### config.mk
export PLATFORM = asap7
export DESIGN_NAME = xadc_drp_responder
export DESIGN_NICKNAME = d
export VERILOG_FILES = /design/src/rtl/xadc_drp_responder.sv
export SDC_FILE = /design/constraint.sdc
export NUM_CORES = 1
export LEC_CHECK = 0
export BUFFER_PORTS_ARGS = -buffer_cell BUFx4_ASAP7_75t_R
export CAP_MARGIN = 20
export CORE_UTILIZATION = 45
export CORNER = BC
export CTS_BUF_LIST = BUFx4_ASAP7_75t_R
export DETAILED_ROUTE_END_ITERATION = 7
export PLACE_DENSITY = 0.64
export SYNTH_ARGS = -nofsm -noshare
export SYNTH_HDL_FRONTEND = slang
export SYNTH_SLANG_ARGS = --single-unit
### constraint.sdc
# times in ps, capacitances in fF
create_clock -name clk -period 200 [get_ports clk]
set_input_delay 20 -clock clk [delete_from_list [all_inputs] [get_ports clk]]
set_output_delay 20 -clock clk [all_outputs]
set_load 1 [all_outputs]
### src/rtl/xadc_drp_responder.sv
// -----------------------------------------------------------------------------
// xadc_drp_responder
//
// Behavioural stand-in for the XADC dynamic reconfiguration port (DRP). A DRP
// initiator talks to it exactly as it would to the XADC primitive. Conversion
// samples come from an external source. Each sample is held for a fixed
// conversion time and then stored left-justified in its status register.
// The completion is announced with eoc_out/channel_out.
//
// Ports
//   clk          single clock for DRP and conversion logic
//   rst_n        synchronous, active-low reset
//   daddr_in     DRP address (7 bits)
//   den_in       DRP enable strobe
//   dwe_in       DRP write enable, qualified by den_in
//   di_in        DRP write data
//   do_out       DRP read data, non-zero only in the drdy_out cycle of a read
//   drdy_out     DRP ready, one-cycle pulse DRP_LATENCY cycles after accept
//   busy_out     conversion in progress
//   eoc_out      end-of-conversion, one-cycle pulse
//   channel_out  channel of the last completed conversion
//   sample_valid new sample offered
//   sample_ch    channel of the offered sample
//   sample_data  offered sample value
//   overrun      sticky: sample dropped while busy, or den_in while DRP busy
//
// Register map
//   0x00-0x1F  status, read-only (writes acknowledged, ignored)
//   0x40-0x42  config, read/write
//   others     read 0x0000, writes acknowledged, ignored
// -----------------------------------------------------------------------------
module xadc_drp_responder #(
    parameter int DRP_LATENCY = 2,   // 1..15
    parameter int CONV_CYCLES = 26,  // 2..255
    parameter int SAMPLE_W    = 12
) (
    input  logic                clk,
    input  logic                rst_n,
    input  logic [6:0]          daddr_in,
    input  logic                den_in,
    input  logic                dwe_in,
    input  logic [15:0]         di_in,
    output logic [15:0]         do_out,
    output logic                drdy_out,
    output logic                busy_out,
    output logic                eoc_out,
    output logic [4:0]          channel_out,
    input  logic                sample_valid,
    input  logic [4:0]          sample_ch,
    input  logic [SAMPLE_W-1:0] sample_data,
    output logic                overrun
);

    typedef enum logic [1:0] {
        S_IDLE,
        S_CONV,
        S_DONE
    } conv_state_t;

    // ------------------------------------------------------------------ DRP --
    logic                r_pend;
    logic [3:0]          r_lat_cnt;
    logic [6:0]          r_addr;
    logic                r_we;
    logic [15:0]         r_wdata;
    logic [15:0]         r_rdata;

    logic [15:0]         r_status [32];
    logic [15:0]         r_cfg    [3];

    logic                w_drdy;
    logic                w_accept;
    logic [15:0]         w_read_val;
    logic                w_cfg_wr;

    // ----------------------------------------------------------- conversion --
    conv_state_t         r_state;
    conv_state_t         w_next_state;
    logic [7:0]          r_conv_cnt;
    logic [4:0]          r_smp_ch;
    logic [SAMPLE_W-1:0] r_smp_data;
    logic [4:0]          r_channel;
    logic                r_overrun;
    logic                w_busy;
    logic                w_eoc;
    logic [15:0]         w_sample_word;

    // The transaction completes when the latency counter has run down; a new
    // strobe is accepted in that same cycle, so accept and complete overlap.
    assign w_drdy   = r_pend && (r_lat_cnt == 4'd0);
    assign w_accept = den_in && (!r_pend || w_drdy);
    assign w_cfg_wr = w_drdy && r_we && (r_addr >= 7'h40) && (r_addr <= 7'h42);

    // Read data is captured at acceptance, so a status update landing on the
    // same edge is not visible to that read.
    always_comb begin
        w_read_val = 16'h0000;
        if (daddr_in[6:5] == 2'b00) begin
            w_read_val = r_status[daddr_in[4:0]];
        end else if ((daddr_in >= 7'h40) && (daddr_in <= 7'h42)) begin
            w_read_val = r_cfg[daddr_in[1:0]];
        end
    end

    // NOTE: sequential state is written with <= only so every flop samples the
    // pre-edge values; mixing = here would make results depend on block order.
    always_ff @(posedge clk) begin
        if (!rst_n) begin
            r_pend    <= 1'b0;
            r_lat_cnt <= 4'd0;
            r_addr    <= 7'd0;
            r_we      <= 1'b0;
            r_wdata   <= 16'h0000;
            r_rdata   <= 16'h0000;
        end else if (w_accept) begin
            r_pend    <= 1'b1;
            r_lat_cnt <= 4'(DRP_LATENCY - 1);
            r_addr    <= daddr_in;
            r_we      <= dwe_in;
            r_wdata   <= di_in;
            r_rdata   <= dwe_in ? 16'h0000 : w_read_val;
        end else if (w_drdy) begin
            r_pend    <= 1'b0;
        end else if (r_pend) begin
            r_lat_cnt <= r_lat_cnt - 4'd1;
        end
    end

    // NOTE: the register file is reset explicitly because reset must make
    // every status/config location read back as 0x0000.
    always_ff @(posedge clk) begin
        if (!rst_n) begin
            for (int i = 0; i < 32; i++) r_status[i] <= 16'h0000;
            for (int i = 0; i < 3; i++)  r_cfg[i]    <= 16'h0000;
        end else begin
            if (w_cfg_wr) begin
                r_cfg[r_addr[1:0]] <= r_wdata;
            end
            if (r_state == S_DONE) begin
                r_status[r_smp_ch] <= w_sample_word;
            end
        end
    end

    assign do_out   = w_drdy ? r_rdata : 16'h0000;
    assign drdy_out = w_drdy;

    // ------------------------------------------------------- conversion FSM --
    assign w_sample_word = 16'(r_smp_data) << (16 - SAMPLE_W);

    // NOTE: every output of this block gets a default first so no path leaves
    // a signal unassigned, which would otherwise infer a latch.
    always_comb begin
        w_next_state = r_state;
        w_busy       = 1'b0;
        w_eoc        = 1'b0;
        case (r_state)
            S_IDLE: begin
                if (sample_valid) w_next_state = S_CONV;
            end
            S_CONV: begin
                w_busy = 1'b1;
                if (r_conv_cnt == 8'(CONV_CYCLES - 1)) w_next_state = S_DONE;
            end
            S_DONE: begin
                w_eoc        = 1'b1;
                w_next_state = S_IDLE;
            end
            default: w_next_state = S_IDLE;
        endcase
    end

    always_ff @(posedge clk) begin
        if (!rst_n) begin
            r_state    <= S_IDLE;
            r_conv_cnt <= 8'd0;
            r_smp_ch   <= 5'd0;
            r_smp_data <= '0;
            r_channel  <= 5'd0;
            r_overrun  <= 1'b0;
        end else begin
            r_state <= w_next_state;

            if ((r_state == S_IDLE) && sample_valid) begin
                r_smp_ch   <= sample_ch;
                r_smp_data <= sample_data;
                r_conv_cnt <= 8'd0;
            end else if (r_state == S_CONV) begin
                r_conv_cnt <= r_conv_cnt + 8'd1;
            end

            if (r_state == S_DONE) begin
                r_channel <= r_smp_ch;
            end

            // Dropped samples and strobes arriving while a transaction is
            // still counting down are both reported through one sticky flag.
            if ((sample_valid && (r_state != S_IDLE)) ||
                (den_in && r_pend && !w_drdy)) begin
                r_overrun <= 1'b1;
            end
        end
    end

    assign busy_out    = w_busy;
    assign eoc_out     = w_eoc;
    // channel_out already shows the new channel during the DONE cycle.
    assign channel_out = (r_state == S_DONE) ? r_smp_ch : r_channel;
    assign overrun     = r_overrun;

endmodule

### asap7_excerpts/config.mk
# From asap7/config.mk (excerpt)
# The design's config.mk overrides what is set with ?=.
export DONT_USE_CELLS          = *x1p*_ASAP7* *xp*_ASAP7*
export DONT_USE_CELLS          += SDF* ICG*
export PLACE_DENSITY ?= 0.60
export MIN_ROUTING_LAYER       ?= M2
export MIN_CLK_ROUTING_LAYER   ?= M4
export MAX_ROUTING_LAYER       ?= M7
### asap7_excerpts/tech.lef
# From asap7/lef/asap7_tech_1x_201209.lef (excerpt)
LAYER M1
  TYPE ROUTING ;
  DIRECTION VERTICAL ;
  PITCH 0.036 ;
  WIDTH 0.018 ;
END M1
LAYER M2
  TYPE ROUTING ;
  DIRECTION HORIZONTAL ;
  WIDTH 0.018 ;
  PITCH 0.045 0.036 ;
END M2
LAYER M3
  TYPE ROUTING ;
  DIRECTION VERTICAL ;
  PITCH 0.036 ;
  WIDTH 0.018 ;
END M3
LAYER M4
  TYPE ROUTING ;
  DIRECTION HORIZONTAL ;
  PITCH 0.048 ;
  WIDTH 0.024 ;
END M4
LAYER M5
  TYPE ROUTING ;
  DIRECTION VERTICAL ;
  PITCH 0.048 ;
  WIDTH 0.024 ;
END M5
LAYER M6
  TYPE ROUTING ;
  DIRECTION HORIZONTAL ;
  PITCH 0.064 ;
  WIDTH 0.032 ;
END M6
LAYER M7
  TYPE ROUTING ;
  DIRECTION VERTICAL ;
  PITCH 0.064 ;
  WIDTH 0.032 ;
  TYPE ROUTING ;
  DIRECTION VERTICAL ;
END M7
# From asap7/lef/asap7sc7p5t_28_R_1x_220121a.lef (excerpt)
SITE asap7sc7p5t
  CLASS CORE ;
  SIZE 0.054 BY 0.270 ;
END asap7sc7p5t
### asap7_excerpts/setRC.tcl
# From asap7/setRC.tcl (excerpt)
# kohm/um and fF/um, for estimates until the routed wires are extracted.
set_layer_rc -layer M2 -resistance 4.62311E-02 -capacitance 1.84542E-01
set_layer_rc -layer M3 -resistance 3.63251E-02 -capacitance 1.53955E-01
set_layer_rc -layer M4 -resistance 2.03083E-02 -capacitance 1.89434E-01
set_layer_rc -layer M5 -resistance 1.93005E-02 -capacitance 1.71593E-01
set_layer_rc -layer M6 -resistance 1.18619E-02 -capacitance 1.76146E-01
set_layer_rc -layer M7 -resistance 1.25311E-02 -capacitance 1.47030E-01
set_wire_rc -signal -resistance 3.23151E-02 -capacitance 1.73323E-01
set_wire_rc -clock -resistance 5.13971E-02 -capacitance 1.44549E-01
### asap7_excerpts/cells.lib
/* An excerpt, not the whole library; the values are those that the flow read. It holds, for a
   selection of cell families, the type with the most total area after synthesis (run 1). Some cells
   of the worst setup path after layout (run 1) are included. Some of that path's arcs have their
   delay table, with only the index points near the path's slews and loads. All files have the units
   and conditions of the first. Everything else is left out. */
/* asap7/lib/NLDM/asap7sc7p5t_INVBUF_RVT_FF_nldm_220122.lib.gz */
library (asap7sc7p5t_INVBUF_RVT_FF_nldm_211120) {
  delay_model : table_lookup;
  capacitive_load_unit (1,ff);
  leakage_power_unit : "1pW";
  time_unit : "1ps";
  voltage_unit : "1V";
  input_threshold_pct_fall : 50;
  input_threshold_pct_rise : 50;
  nom_temperature : 0;
  nom_voltage : 0.77;
  output_threshold_pct_fall : 50;
  output_threshold_pct_rise : 50;
  slew_lower_threshold_pct_fall : 10;
  slew_lower_threshold_pct_rise : 10;
  slew_upper_threshold_pct_fall : 90;
  slew_upper_threshold_pct_rise : 90;
  operating_conditions (PVT_0P77V_0C) {
    process : 1;
    temperature : 0;
    voltage : 0.77;
  }
  lu_table_template (delay_template_7x7_x1) {
    variable_1 : input_net_transition;
    variable_2 : total_output_net_capacitance;
  }
  cell (BUFx2_ASAP7_75t_R) {
    area : 0.0729;
    leakage_power () {
      value : 86.9786;
    }
    pin (Y) {
      direction : output;
      function : "A";
    }
    pin (A) {
      direction : input;
      capacitance : 0.577042;
    }
  }
  cell (BUFx4_ASAP7_75t_R) {
    area : 0.10206;
    pin (Y) {
      direction : output;
      function : "A";
      timing () {
        related_pin : "A";
        timing_sense : positive_unate;
        timing_type : combinational;
        cell_rise (delay_template_7x7_x1) {
          index_1 ("10, 20, 40");
          index_2 ("2.88, 5.76");
          values ( \
            "19.4929, 22.2241", \
            "22.6094, 25.2545", \
            "27.7883, 30.476" \
          );
        }
      }
    }
    pin (A) {
      direction : input;
      capacitance : 0.581966;
    }
  }
  cell (BUFx6f_ASAP7_75t_R) {
    area : 0.1458;
    pin (Y) {
      direction : output;
      function : "A";
      timing () {
        related_pin : "A";
        timing_sense : positive_unate;
        timing_type : combinational;
        cell_fall (delay_template_7x7_x1) {
          index_1 ("20, 40, 80");
          index_2 ("11.52, 23.04, 46.08");
          values ( \
            "20.795, 25.6444, 34.9128", \
            "25.426, 30.38, 39.6808", \
            "31.9833, 37.1106, 46.4456" \
          );
        }
      }
    }
    pin (A) {
      direction : input;
      capacitance : 1.33316;
    }
  }
  cell (INVx2_ASAP7_75t_R) {
    area : 0.05832;
    pin (Y) {
      direction : output;
      function : "!A";
      timing () {
        related_pin : "A";
        timing_sense : negative_unate;
        timing_type : combinational;
        cell_fall (delay_template_7x7_x1) {
          index_1 ("10, 20, 40");
          index_2 ("1.44, 2.88, 5.76");
          values ( \
            "5.5889, 7.70026, 11.1566", \
            "7.02784, 9.84565, 14.151", \
            "8.81972, 12.6278, 18.3764" \
          );
        }
      }
    }
    pin (A) {
      direction : input;
      capacitance : 1.32045;
    }
  }
}
/* asap7/lib/NLDM/asap7sc7p5t_OA_RVT_FF_nldm_211120.lib.gz */
library (asap7sc7p5t_OA_RVT_FF_nldm_211120) {
  cell (OAI21x1_ASAP7_75t_R) {
    area : 0.11664;
    leakage_power () {
      value : 91.5746;
    }
    pin (Y) {
      direction : output;
      function : "(!A1 * !A2) + (!B)";
    }
    pin (A1) {
      direction : input;
      capacitance : 1.23921;
    }
    pin (A2) {
      direction : input;
      capacitance : 1.07892;
    }
    pin (B) {
      direction : input;
      capacitance : 1.37889;
    }
  }
}
/* asap7/lib/NLDM/asap7sc7p5t_SIMPLE_RVT_FF_nldm_211120.lib.gz */
library (asap7sc7p5t_SIMPLE_RVT_FF_nldm_250407) {
  lu_table_template (delay_template_7x7) {
    variable_1 : input_net_transition;
    variable_2 : total_output_net_capacitance;
  }
  cell (NAND2x1_ASAP7_75t_R) {
    area : 0.08748;
    cell_leakage_power : 73.0228;
    leakage_power () {
      value : 73.0228;
    }
    pin (Y) {
      direction : output;
      function : "(!A) + (!B)";
    }
    pin (A) {
      direction : input;
      capacitance : 1.07898;
    }
    pin (B) {
      direction : input;
      capacitance : 1.08055;
    }
  }
  cell (NOR2x1_ASAP7_75t_R) {
    area : 0.08748;
    pin (Y) {
      direction : output;
      function : "(!A * !B)";
      timing () {
        related_pin : "B";
        timing_sense : negative_unate;
        timing_type : combinational;
        cell_rise (delay_template_7x7) {
          index_1 ("20, 40");
          index_2 ("0.72, 1.44");
          values ( \
            "9.11875, 11.9025", \
            "11.4874, 15.1058" \
          );
        }
      }
    }
    pin (A) {
      direction : input;
      capacitance : 1.08944;
    }
    pin (B) {
      direction : input;
      capacitance : 1.10419;
    }
  }
  cell (OR3x1_ASAP7_75t_R) {
    area : 0.08748;
    cell_leakage_power : 72.8067;
    leakage_power () {
      value : 72.8067;
    }
    pin (Y) {
      direction : output;
      function : "(A) + (B) + (C)";
    }
    pin (A) {
      direction : input;
      capacitance : 0.653695;
    }
    pin (B) {
      direction : input;
      capacitance : 0.613187;
    }
    pin (C) {
      direction : input;
      capacitance : 0.646268;
    }
  }
  cell (OR5x1_ASAP7_75t_R) {
    area : 0.11664;
    pin (Y) {
      direction : output;
      function : "(A) + (B) + (C) + (D) + (E)";
      timing () {
        related_pin : "C";
        timing_sense : positive_unate;
        timing_type : combinational;
        cell_fall (delay_template_7x7) {
          index_1 ("5, 10");
          index_2 ("0.72, 1.44, 2.88, 5.76");
          values ( \
            "29.7342, 32.9143, 38.0693, 46.563", \
            "30.6795, 33.8577, 39.0094, 47.5047" \
          );
        }
      }
    }
    pin (A) {
      direction : input;
      capacitance : 0.56734;
    }
    pin (B) {
      direction : input;
      capacitance : 0.522478;
    }
    pin (C) {
      direction : input;
      capacitance : 0.520474;
    }
    pin (D) {
      direction : input;
      capacitance : 0.52088;
    }
    pin (E) {
      direction : input;
      capacitance : 0.561649;
    }
  }
}
/* asap7/lib/NLDM/asap7sc7p5t_SEQ_RVT_FF_nldm_220123.lib */
library (asap7sc7p5t_SEQ_RVT_FF_nldm_220123) {
  lu_table_template (delay_template_7x7) {
    variable_1 : input_net_transition;
    variable_2 : total_output_net_capacitance;
  }
  cell (DFFHQNx1_ASAP7_75t_R) {
    area : 0.2916;
    leakage_power () {
      value : 150.698;
    }
    pin (QN) {
      direction : output;
      function : "IQN";
      timing () {
        related_pin : "CLK";
        timing_sense : non_unate;
        timing_type : rising_edge;
        cell_rise (delay_template_7x7) {
          index_1 ("10, 20, 40");
          index_2 ("0.72, 1.44, 2.88");
          values ( \
            "35.3278, 38.6193, 44.0722", \
            "37.8917, 41.225, 46.6707", \
            "41.5975, 44.9369, 50.3807" \
          );
        }
      }
    }
    pin (CLK) {
      direction : input;
      capacitance : 0.52201;
    }
    pin (D) {
      direction : input;
      capacitance : 0.62135;
    }
    ff (IQN,IQNN) {
      clocked_on : "CLK";
      next_state : "!D";
    }
  }
}
* Word-level counts from Yosys, hierarchy flattened
Memory sizes are Yosys's and may differ from the RTL's.
Cells that the tools add are included.
Widths: inputs -> output; s select.
** Storage, ports and cells
- Logic and storage cells :: 83
- RAM bits :: 432
- Register bits :: 78
- Memories kept :: 2
- Input bits :: 45
- Output and inout bits :: 25
** Memories
- r_status :: words 32, width 12, rd ports 1, clocked after memory_dff 0, wr ports 32, line 68 : logic [15:0] r_status [32];
- r_cfg :: words 3, width 16, rd ports 1, clocked after memory_dff 0, wr ports 3, line 69 : logic [15:0] r_cfg [3];
** Cells by class
- Mux-type cells :: 27
- Add/subtract/negate cells :: 2
- Bitwise gates (word level) :: 2
- Reductions and logical operators :: 27
- Equal/unequal tests :: 6
- Magnitude comparators :: 4
** Operators by type and width (number)
- $mux 16 :: 5
- $reduce_or 16->1 :: 1
- $mux 1 :: 15
- $ge 7x7->1 const B :: 2
- $le 7x7->1 const B :: 2
- $mux 12 :: 1
- $reduce_or 12->1 :: 1
- $logic_and 1x1->1 :: 10
- $mux 5 :: 2
- $add 8x1->8 const B :: 1
- $eq 8x5->1 const B :: 1
- $mux 2 :: 3
- $reduce_and 2->1 :: 3
- $reduce_bool 2->1 :: 3
- $logic_not 2->1 :: 2
- $logic_not 4->1 :: 1
- $ne 2x2->1 const B :: 2
- $pmux 2 s2 :: 1
- $reduce_or 2->1 :: 2
- $sub 4x1->4 const B :: 1
- $eq 2x1->1 const B :: 1
- $eq 2x2->1 const B :: 1
- $logic_not 1->1 :: 2
- $logic_or 1x1->1 :: 2
- 2 further kinds :: 3

* Depth between registers and ports, before layout
Gate-level depths: netlist (run 1).
- Word-level depth :: 10
- Depth in mapped cells :: 10
- Mapped depth without buffers :: 7

* Worst setup path after synthesis (run 1)
OpenSTA, ideal clock, no wires.
- Path kind :: register -> register
- Start :: reg r_lat_cnt[0]
- End :: mem r_cfg[1][10]
- Clock period less this slack :: 231.4 ps
- Required time :: 186.1 ps
- Path slack :: -31.4 ps
- Arrival time :: 217.5 ps
- Stages on the path, launching flop included :: 11
- Buffers on the path :: 3
- Setup time :: 13.9 ps
- Path through :: DFFHQNx1 INVx1 OR5x1 BUFx6f INVx6 AND5x2 INVx3 OR3x1 BUFx6f BUFx12f OAI21x1
** RTL lines
- start, declared :: line 62 : logic [3:0] r_lat_cnt;
- start signal, assigned :: line 117 : r_lat_cnt <= 4'(DRP_LATENCY - 1);
- start signal, assigned :: line 125 : r_lat_cnt <= r_lat_cnt - 4'd1;
- end, declared :: line 69

* Final worst setup path (run 1)
- Start :: reg r_lat_cnt[0]
- End :: out do_out[9]
** Between the ends
- Cells in the longest elaborated chain, start to end :: 3
** RTL lines
- $logic_not 4->1 :: line 90 : assign w_drdy = r_pend && (r_lat_cnt == 4'd0);
- $logic_and 1x1->1 :: line 90
- $mux 16 :: line 145 : assign do_out = w_drdy ? r_rdata : 16'h0000;
- end, declared :: line 43 : output logic [15:0] do_out,
Every way passes these cells.

* Use of the excerpt's cells after synthesis (run 1)
** Cells by type
- DFFHQNx1 :: number 510, total area 148.716 um2
- OAI21x1 :: number 339, total area 39.541 um2
- OR3x1 :: number 312, total area 27.294 um2
- BUFx2 :: number 257, total area 18.735 um2
- NAND2x1 :: number 175, total area 15.309 um2
- NOR2x1 :: number 44, total area 3.849 um2
- BUFx6f :: number 4, total area 0.583 um2
- OR5x1 :: number 5, total area 0.583 um2
- INVx2 :: number 3, total area 0.175 um2
- other types (27) :: number 1014, total area 95.455 um2
- all cells :: number 2663, total area 350.241 um2

* Slew, load and delay along the final worst setup path (run 1)
With extracted wires. A load is pins plus wire; the timer also models wire resistance, so a delay can differ from the table's value at that load.
** Launch
- Path kind :: register -> output
- Clock arrival at the launching flip-flop :: 80.3 ps
** Arcs
- DFFHQNx1 :: timing arc CLK -> QN, edges rise -> rise, wire delay to the input 0.0 ps, input slew 13.1 ps, fanout 2, output load 2.18 fF, cell delay 42.1 ps, output arrival 122.4 ps
- INVx2 :: timing arc A -> Y, edges rise -> fall, wire delay to the input 0.2 ps, input slew 22.0 ps, fanout 2, output load 1.64 fF, cell delay 7.5 ps, output arrival 130.2 ps
- OR5x1 :: timing arc C -> Y, edges fall -> fall, wire delay to the input 0.2 ps, input slew 9.3 ps, fanout 2, output load 2.33 fF, cell delay 36.8 ps, output arrival 167.2 ps
- BUFx6f :: timing arc A -> Y, edges fall -> fall, wire delay to the input 0.1 ps, input slew 20.3 ps, fanout 15, output load 20.05 fF, cell delay 21.0 ps, output arrival 188.3 ps
- NOR2x1 :: timing arc B -> Y, edges fall -> rise, wire delay to the input 7.4 ps, input slew 32.2 ps, fanout 1, output load 1.16 fF, cell delay 12.5 ps, output arrival 208.3 ps
- BUFx4 :: timing arc A -> Y, edges rise -> rise, wire delay to the input 0.2 ps, input slew 16.1 ps, fanout 1, output load 1.20 fF, cell delay 19.8 ps, output arrival 228.3 ps
** End of the path
- Arrival time :: 228.4 ps
- Required time :: 180.0 ps
- Path slack :: -48.4 ps

==> flow_summary.json, run 1 <==
{
  "peakVddDrop_uv": 5140,
  "ios": 70,
  "startpoint": "r_lat_cnt[0]",
  "drive_gt1_share_pct": 34.7,
  "min_path_cells": 6,
  "grt_pass1_vias": 24015,
  "grt_first_pass_wirelength_um": 14300,
  "finalNonFillerCells": 3297,
  "setup_viol": 449,
  "fin_crit_sh_pct": 124,
  "switchingPower_uw": 1990,
  "p_leak_uw": 0.282,
  "reg2reg_depth": 11,
  "diodes": 0,
  "dr.pass1.iters": 4,
  "ys_seq_area_share_pct": 42.5,
  "hold_violations": 0,
  "syn_area_per_cell_um2": 0.132,
  "fin_nets": 3026,
  "placed_cells": 2868,
  "synth_ff_type": "DFFHQNx1",
  "startpoint_type": "flop",
  "synth_compound_area_share_pct": 27.5,
  "yosysUniqueCellTypes": 36,
  "cts_tree": "done",
  "r2r_slack_ps": -43,
  "yosys.area_share.simple_pct": 21.3,
  "setup_tns_ps": -6503,
  "post-route-min-period_ps": 248,
  "synth.area.top_cells": "DFFHQNx1 42%, OAI21x1 11%, OR3x1 7.8%",
  "synth_fa_ha_area_share_pct": 0,
  "power.internal_uw": 5720,
  "fillers": 3721,
  "violations": "negative setup slack",
  "dieWidth_um": 29.9,
  "r2r-end": "r_cfg[2][14]",
  "synth_nets": 2708,
  "die_area_um2": 894,
  "routed_wirelength_um": 10200,
  "cts_made_buffers": 87,
  "synth_common_cells": "510 x DFFHQNx1, 339 x OAI21x1, 312 x OR3x1",
  "synthXorXnorAreaFrac_pct": 0.137,
  "grt_setup_unrepaired": "true",
  "worstPathRequired_ps": 180,
  "synth_most_common_cell": "DFFHQNx1",
  "gr-usage-all-layers_pct": 12.9,
  "die_y_um": 29.9,
  "min_path_type": "in -> reg",
  "max_freq_mhz": 4030,
  "report.final.slew_viol_count": 0,
  "vias_per_cell": 8.44,
  "initialDrtViolationCount": 803,
  "grt_max_degree": 86,
  "critPathArrivalTime_ps": 228,
  "wire_per_inst_um": 3.10,
  "drc": 0,
  "timing.slew.headroom_pct": 51.6,
  "fp-row-count": 103,
  "crit_end": "do_out[9]",
  "path_max_fanout": 15,
  "syn_inst": 2663,
  "core_um2": 775,
  "hpwl_um": 6240,
  "clock_path_buffers": 3,
  "clock-root-buffer": "BUFx4",
  "worstSkewPairLatency_ps": 81,
  "floorplan.initialDensity_pct": 45.2,
  "r2r_start": "r_lat_cnt[0]",
  "portBuffers": 69,
  "routed-via-count": 27828,
  "grt_overflow": 0,
  "clockPowerShare_pct": 38.5,
  "status": "finished with violations",
  "pre_cts_ws_ps": -21.7,
  "p_per_area_nw_per_um2": 18900,
  "pwr-share-seq_pct": 50.7,
  "path_clk_slew_ps": 14,
  "netSwitchingFraction_pct": 25.9,
  "tightest_slew_ps": 155,
  "gp_congestion": 0.609,
  "yosysWarnings": 2,
  "synth_top_area_share_pct": 42.5,
  "crit_path_end_kind": "output port",
  "pwr-share-comb_pct": 10.9,
  "fin_ws_ps": -48.4,
  "yosysTopAreaCell": "DFFHQNx1",
  "finalClockSkew_ps": 5.76,
  "synthToLayoutAreaGrowth_pct": 16.4,
  "drv_cap": 0,
  "synth_comb_area_leader": "compound AO/OA/AOI/OAI gates",
  "syn-cell-area_um2": 350,
  "h-tree-depth": 3,
  "ys_ff_latch": 510,
  "worstSetupPathType": "reg -> out",
  "clock_sinks": 510,
  "synthArstFlopShare_pct": 0,
  "detail-route-antenna-nets": 0
}
critical path: stages, from the launching register on:
cell and delay, ps:
DFFHQNx1 42, INVx2 8, OR5x1 37, BUFx6f 21
NOR2x1 13, BUFx4 20
metal layers:
metal	track usage, %	vias up	wire length, um
M4	3.67	255	1300
M7	0.0871	-	6
M2	30.8	15443	3730
M1	-	9930	-
M3	25.9	2194	4940
M5	2.50	4	246
M6	0	2	3
per-stage QoR:
stage                     util (%)  power [uW]  instance area, um2  hold WS (ps)
after floorplan                  -        4580                 351          24.4
after global placement        46.6        4750                 361          36.8
after detailed placement      46.6        4750                 361          37.0
after CTS                     51.3        7680                 398        0.0379
after global routing          52.6        7860                 408         0.107
final                         52.6        7710                 408          5.68
layout by cell type, fill, tap and decap left out, types with 26 or more instances in the layout:
cell	count
OA211x2	146
AND3x1	149
BUFx4	175
AO21x1	168
OA21x2	53
NAND2x1	152
AO22x1	45
NOR2x1	33
AO221x1	34
OAI21x1	339
OR3x1	304
INVx1	195
OR2x2	52
BUFx2	181
DFFHQNx1	507
BUFx6f	144
BUFx3	95
AND2x2	34
NAND2x2	26
cell families after synthesis:
group | after synthesis
xor+xnor | 3
flops | 510
compound gates | 830
simple gates | 838
buf+inv | 482
area by class of cell:
type | count | area, um2 | area share [%]
Tap cell | 258 | 7.52 | 1.84
Clock buffer | 125 | 12.8 | 3.13
Multi-Input combinational cell | 1696 | 179 | 44.0
Timing Repair Buffer | 481 | 48.9 | 12.0
Sequential cell | 510 | 149 | 36.5
Inverter | 205 | 9.30 | 2.28
Clock inverter | 22 | 1.33 | 0.325
worst min-delay path by stage:
stage               slack [ps]           start             to
finish                       6  sample_data[8]  r_smp_data[8]
global route               0.1  sample_data[8]  r_smp_data[8]
CTS                       0.04       di_in[15]    r_wdata[15]
detailed placement          37      r_rdata[2]     r_rdata[2]
global placement            37      r_rdata[0]     r_rdata[0]
floorplan                   24     daddr_in[5]      r_addr[5]
repair_timing:
action | CTS | global route
pin swaps | 121 | 102
endpoints found under the setup margin | 399 | 416
setup buffers | 26 | 24
hold buffers | 178 | 1
gates cloned | 24 | 33
resized for setup | 129 | 137
hold endpoints to repair | 72 | 1
state kept, by name, indices dropped and copies added (netlist names):
name	count
r_status	384
r_cfg	48
r_rdata	16
r_wdata	16
r_smp_data	12
r_conv_cnt	8
r_addr	7
r_channel	5
r_smp_ch	5
r_lat_cnt	4
r_state	2
overrun	1
r_pend	1
r_we	1
power by group through the flow:
stage	sequential, uW	combinational, uW	clock (uW)
2_1_floorplan	4030	544	0
3_3_place_gp	4030	714	0
3_5_place_dp	4030	717	0
4_1_cts	3910	810	2960
5_1_grt	3900	858	3100
6_report	3910	837	2970
No activity file was read; power rests on OpenSTA's default activity.
==> run 2: changes to the inputs <==
--- a/config.mk
+++ b/config.mk
@@ -11,7 +11,7 @@
 export CORNER = BC
 export CTS_BUF_LIST = BUFx4_ASAP7_75t_R
 export DETAILED_ROUTE_END_ITERATION = 7
-export PLACE_DENSITY = 0.64
+export PLACE_DENSITY_LB_ADDON = 0.2
 export SYNTH_ARGS = -nofsm -noshare
 export SYNTH_HDL_FRONTEND = slang
 export SYNTH_SLANG_ARGS = --single-unit
==> run 2 against run 1 <==
  * The flow still finishes with violations (negative setup slack)
  * Sequential share of layout area down 0.27 points
  * Critical endpoint is now do_out[12]
  * Worst setup slack lost 11 ps
  * Sequential power about the same
  * Clock-buffer cell count up 10
  * Total power rose by 1.4%
  * Non-clock buffer count is 1 higher
  * Largest power group unchanged
  * Routed wire length grew 3.3%
  * Maximum frequency shrank 4.1%
  * Cell count barely moved
  * Combinational power increased by 2%
  * Largest cell class unchanged
==> flow_summary.json, run 2 (synthesis results as in run 1) <==
{
  "violations": "negative setup slack",
  "layout_common_cells": "508 x DFFHQNx1, 339 x OAI21x1, 301 x OR3x1, 195 x INVx1, 186 x BUFx4",
  "largestRegisters": "r_status (384), r_cfg (48)",
  "setup_viol": 437,
  "post-route-min-period_ps": 259,
  "diodes": 0,
  "portBuffers": 69,
  "p_leak_uw": 0.287,
  "path_buf_inv": 3,
  "grt_pass1_vias": 23611,
  "dr.pass1.iters": 4,
  "layout_commonest_cell": "DFFHQNx1",
  "finalClockSkew_ps": 6.76,
  "ios": 70,
  "cp_cell_sequence": "INVx2, OR5x2, BUFx12f, NOR2x2, BUFx6f",
  "finalNonFillerCells": 3300,
  "wire_per_inst_um": 3.20,
  "cts_tree": "done",
  "fin_nets": 3033,
  "dieWidth_um": 29.9,
  "m2_usage_pct": 31.7,
  "path_max_fanout": 8,
  "grt_first_pass_wirelength_um": 14800,
  "clock_path_buffers": 3,
  "gp_congestion": 0.599,
  "placed_cells": 2876,
  "regMostFlops": "r_status",
  "drc": 0,
  "fin_ws_ps": -59.0,
  "initialDrtViolationCount": 728,
  "crit_path_max_incr_delay_ps": 53,
  "detail-route-antenna-nets": 0,
  "hpwl_um": 6310,
  "worstSkewPairLatency_ps": 81,
  "p_per_area_nw_per_um2": 19000,
  "grt_setup_unrepaired": "true",
  "gr-usage-all-layers_pct": 13.5,
  "h-tree-depth": 3,
  "timing.slew.headroom_pct": 47.9,
  "critPathArrivalTime_ps": 239,
  "die_y_um": 29.9,
  "tightest_slew_ps": 167,
  "drv_cap": 0,
  "routed-via-count": 27906,
  "largest_reg_flops": 384,
  "startpoint_type": "flop",
  "die_area_um2": 894,
  "cpMaxStageDelayCell": "OR5x2",
  "fillers": 3735,
  "fin_crit_sh_pct": 130,
  "grt_overflow": 0,
  "synthToLayoutAreaGrowth_pct": 17.3,
  "drive_gt1_share_pct": 35.3,
  "worstPathRequired_ps": 180,
  "vias_per_cell": 8.46,
  "cpLargestDelayFamily": "simple AND/OR/NAND/NOR gates",
  "fp-row-count": 103,
  "path_depth": 5,
  "clock-root-buffer": "BUFx4",
  "min_path_type": "in -> reg",
  "m4_usage_pct": 3.42,
  "path_clk_slew_ps": 14,
  "peakVddDrop_uv": 7330,
  "report.final.slew_viol_count": 0,
  "crit_path_end_kind": "output port",
  "grt_max_degree": 81,
  "max_freq_mhz": 3860,
  "cts_made_buffers": 90,
  "floorplan.initialDensity_pct": 45.2,
  "status": "finished with violations",
  "min_path_cells": 6,
  "clock_sinks": 510,
  "worstSetupPathType": "reg -> out",
  "grt.m3_usage_pct": 28.1,
  "setup_tns_ps": -6436,
  "hold_violations": 0,
  "core_um2": 775,
  "grt_most_used_layer": "M2",
  "routed_wirelength_um": 10600,
  "reg2reg_depth": 9
}
run 2: final timing paths:
| kind | end | slack (ps) | start |
|---|---|---|---|
| worst max-delay path | do_out[12] | -59 | r_lat_cnt[2] |
| worst min register to register | r_rdata[0] | 37 | r_rdata[0] |
| worst max register to register | r_cfg[2][14] | -34 | r_lat_cnt[2] |
| worst min-delay path | r_smp_data[11] | 6 | sample_data[11] |
run 2: worst register-to-register path: stages, from the launching register on:
cell and delay, ps:
DFFHQNx1 42, INVx2 7, OR5x2 53, INVx6 11
BUFx6f 12, AND5x2 27, INVx3 8, OR3x2 29
BUFx6f 18, OAI21x1 15
run 2: metrics by stage:
stage	utilization (%)	instance area (um2)	hold slack [ps]	power, uW	setup slack, ps
after floorplan	-	351	24.4	4580	-22.2
after global placement	46.8	362	36.8	4760	-15.3
after detailed placement	46.8	362	36.9	4760	-14.6
after CTS	52.1	404	0.0415	7790	-65.3
after global routing	53.0	411	-0.160	7980	-73.1
final	53.0	411	5.81	7820	-59.0
run 2: layout make-up:
cell class,instances,area [um2],share of cell area [%]
Clock buffer,135,13.8,3.35
Clock inverter,11,0.700,0.170
Inverter,205,9.21,2.24
Multi-Input combinational cell,1699,181,44.0
Sequential cell,510,149,36.2
Tap cell,258,7.52,1.83
Timing Repair Buffer,482,50.2,12.2
run 2: power by group:
group          internal [uW]  total [uW]  switching, uW
clock network           1610        3050           1450
logic                    336         853            517
registers               3880        3910           29.1
run 2: layer usage:
layer / share of wire, % / wire length, um
M7: 0 / 0
M6: 0.028 / 3
M5: 2.5 / 268
M4: 12 / 1230
M3: 50 / 5230
M2: 36 / 3830
run 2: timing repair:
action,in CTS,in global routing
resized for setup,219,100
gates cloned,43,21
setup buffers,27,20
endpoints found under the hold margin,97,6
pin swaps,133,165
endpoints found under the setup margin,359,481
hold buffers,172,3
==> run 3: changes to the inputs <==
--- a/config.mk
+++ b/config.mk
@@ -7,7 +7,7 @@
 export LEC_CHECK = 0
 export BUFFER_PORTS_ARGS = -buffer_cell BUFx4_ASAP7_75t_R
 export CAP_MARGIN = 20
-export CORE_UTILIZATION = 45
+export CORE_UTILIZATION = 51
 export CORNER = BC
 export CTS_BUF_LIST = BUFx4_ASAP7_75t_R
 export DETAILED_ROUTE_END_ITERATION = 7
==> run 3 against run 2 <==
  * Clock power shrank 2%
  * The run still ends with negative setup slack unresolved
  * Clock-buffer cell count fell by 5
  * First-iteration DRC count up 21%
  * Cell count shrank 0.97%
  * Critical path depth stayed put
  * Sequential cell count unchanged
  * Largest cell class unchanged
  * Highest routed layer unchanged
  * Final area fell by 0.46%
  * Maximum frequency up 0.62%
  * Worst setup slack better by 1.6 ps
  * Combinational power is essentially flat
==> flow_summary.json, run 3 (synthesis results as in run 1) <==
{
  "core_um2": 677,
  "gr-usage-all-layers_pct": 14.5,
  "grt_setup_unrepaired": "true",
  "placed_cell_area_um2": 362,
  "worstPathRequired_ps": 180,
  "cts_tree": "done",
  "wire_per_inst_um": 3.07,
  "violations": "negative setup slack",
  "fin_nets": 3017,
  "tightest_slew_ps": 241,
  "r2r-end": "r_cfg[0][10]",
  "clock_sinks": 510,
  "clock-root-buffer": "BUFx4",
  "finalClockSkew_ps": 5.74,
  "layout_commonest_cell": "DFFHQNx1",
  "final_cell_area_um2": 409,
  "finalNonFillerCells": 3268,
  "grt_overflow": 0,
  "portBuffers": 69,
  "grt_first_pass_wirelength_um": 14300,
  "cp_cell_sequence": "INVx2, OR5x2, BUFx12f, NOR2x2, BUFx6f",
  "worstSetupPathType": "reg -> out",
  "p_leak_uw": 0.285,
  "routed-via-count": 27848,
  "largest_reg_flops": 384,
  "routed_wirelength_um": 10000,
  "grt_pass1_vias": 23933,
  "setup_viol": 369,
  "die_y_um": 28.2,
  "placed_cells": 2864,
  "ios": 70,
  "drc": 0,
  "crit_path_max_incr_delay_ps": 53,
  "synthToLayoutAreaGrowth_pct": 16.7,
  "startpoint": "r_lat_cnt[2]",
  "r2r_start": "r_lat_cnt[2]",
  "fillers": 3354,
  "diodes": 0,
  "drive_gt1_share_pct": 35.3,
  "status": "finished with violations",
  "min_path_type": "in -> reg",
  "r2r_slack_ps": -34,
  "dieWidth_um": 28.2,
  "layout_common_cells": "507 x DFFHQNx1, 339 x OAI21x1, 303 x OR3x1, 195 x INVx1, 174 x BUFx4",
  "critPathArrivalTime_ps": 237,
  "setup_tns_ps": -4341,
  "hpwl_um": 6160,
  "m4_usage_pct": 3.58,
  "fp-row-count": 96,
  "vias_per_cell": 8.52,
  "peakVddDrop_uv": 7540,
  "clock_path_buffers": 3,
  "reg2reg_depth": 9,
  "cts_made_buffers": 89,
  "min_path_cells": 6,
  "cpMaxStageDelayCell": "OR5x2",
  "crit_path_end_kind": "output port",
  "grt_most_used_layer": "M2",
  "detail-route-antenna-nets": 0,
  "fin_ws_ps": -57.4,
  "post-route-min-period_ps": 257,
  "dr.pass1.iters": 5,
  "die_area_um2": 796,
  "h-tree-depth": 3,
  "gp_congestion": 0.616,
  "hold_violations": 0,
  "drv_cap": 0,
  "floorplan.initialDensity_pct": 51.7,
  "max_freq_mhz": 3880,
  "timing.slew.headroom_pct": 24.6,
  "p_per_area_nw_per_um2": 19000,
  "worstSkewPairLatency_ps": 81,
  "largestRegisters": "r_status (384), r_cfg (48)",
  "initialDrtViolationCount": 882,
  "startpoint_type": "flop",
  "path_max_fanout": 8,
  "grt_max_degree": 94,
  "m2_usage_pct": 34.2,
  "fin_crit_sh_pct": 129,
  "hold_start": "sample_data[1]",
  "report.final.slew_viol_count": 0,
  "holdPathEnd": "r_smp_data[1]",
  "grt.m3_usage_pct": 29.7,
  "regMostFlops": "r_status",
  "path_clk_slew_ps": 14
}
[run 3: how the worst max path moves through the flow]
| stage | end | slack, ps | depth (start not counted) |
|---|---|---|---|
| final | do_out[6] | -57 | 5 |
| after global routing | do_out[6] | -68 | 5 |
| after CTS | do_out[6] | -63 | 5 |
| after detailed placement | r_rdata[9] | -27 | 8 |
| after global placement | r_rdata[9] | -23 | 8 |
| after floorplan | r_cfg[1][10] | -22 | 10 |
[run 3: where the power goes]
part	internal [uW]	total [uW]	switching (uW)	leakage (uW)
clock network	1550	3000	1440	0.0104
registers	3880	3910	29.1	0.0842
logic	340	854	514	0.190
total	5770	7760	1990	0.285
[run 3: worst max-delay path: cells and delay by family (launching register included)]
family	cells	cell delay (ps)
and+or+nand+nor	2	65
DFF	1	42
buffers and inverters	3	41
[run 3: repair_timing]
item                       in CTS  in global routing
setup buffers                  15                 20
hold buffers                  165                  2
gates resized for setup       205                131
setup endpoints to repair     292                475
cloned                         28                 33
hold endpoints to repair       81                  2
pin swaps                     135                 91
[run 3: layout make-up]
cell class              instances  area, um2  area share [%]
inverters                     205       9.24            2.26
multi-input cells            1696        181            44.1
clock inverters                16      0.962           0.235
clock buffers                 130       13.3            3.24
well taps                     241       7.03            1.72
repair buffers                470       49.1            12.0
flip-flops and latches        510        149            36.4
[run 3: routing by layer]
metal  vias up  routed length, um
M5           4                232
M4         236               1360
M7           -                  0
M6           0                  1
M3        2261               4940
M2       15438               3510
M1        9909                  -
[run 3: through the flow]
| stage | power (uW) | setup slack (ps) | hold slack, ps | utilization (%) |
|---|---|---|---|---|
| after detailed placement | 4760 | -27.0 | 36.8 | 53.5 |
| after global routing | 7910 | -68.3 | -0.127 | 60.4 |
| after CTS | 7720 | -63.3 | 0.0330 | 59.0 |
| final | 7760 | -57.4 | 6.70 | 60.4 |
| after global placement | 4760 | -22.9 | 37.0 | 53.5 |
| after floorplan | 4580 | -22.2 | 24.4 | - |
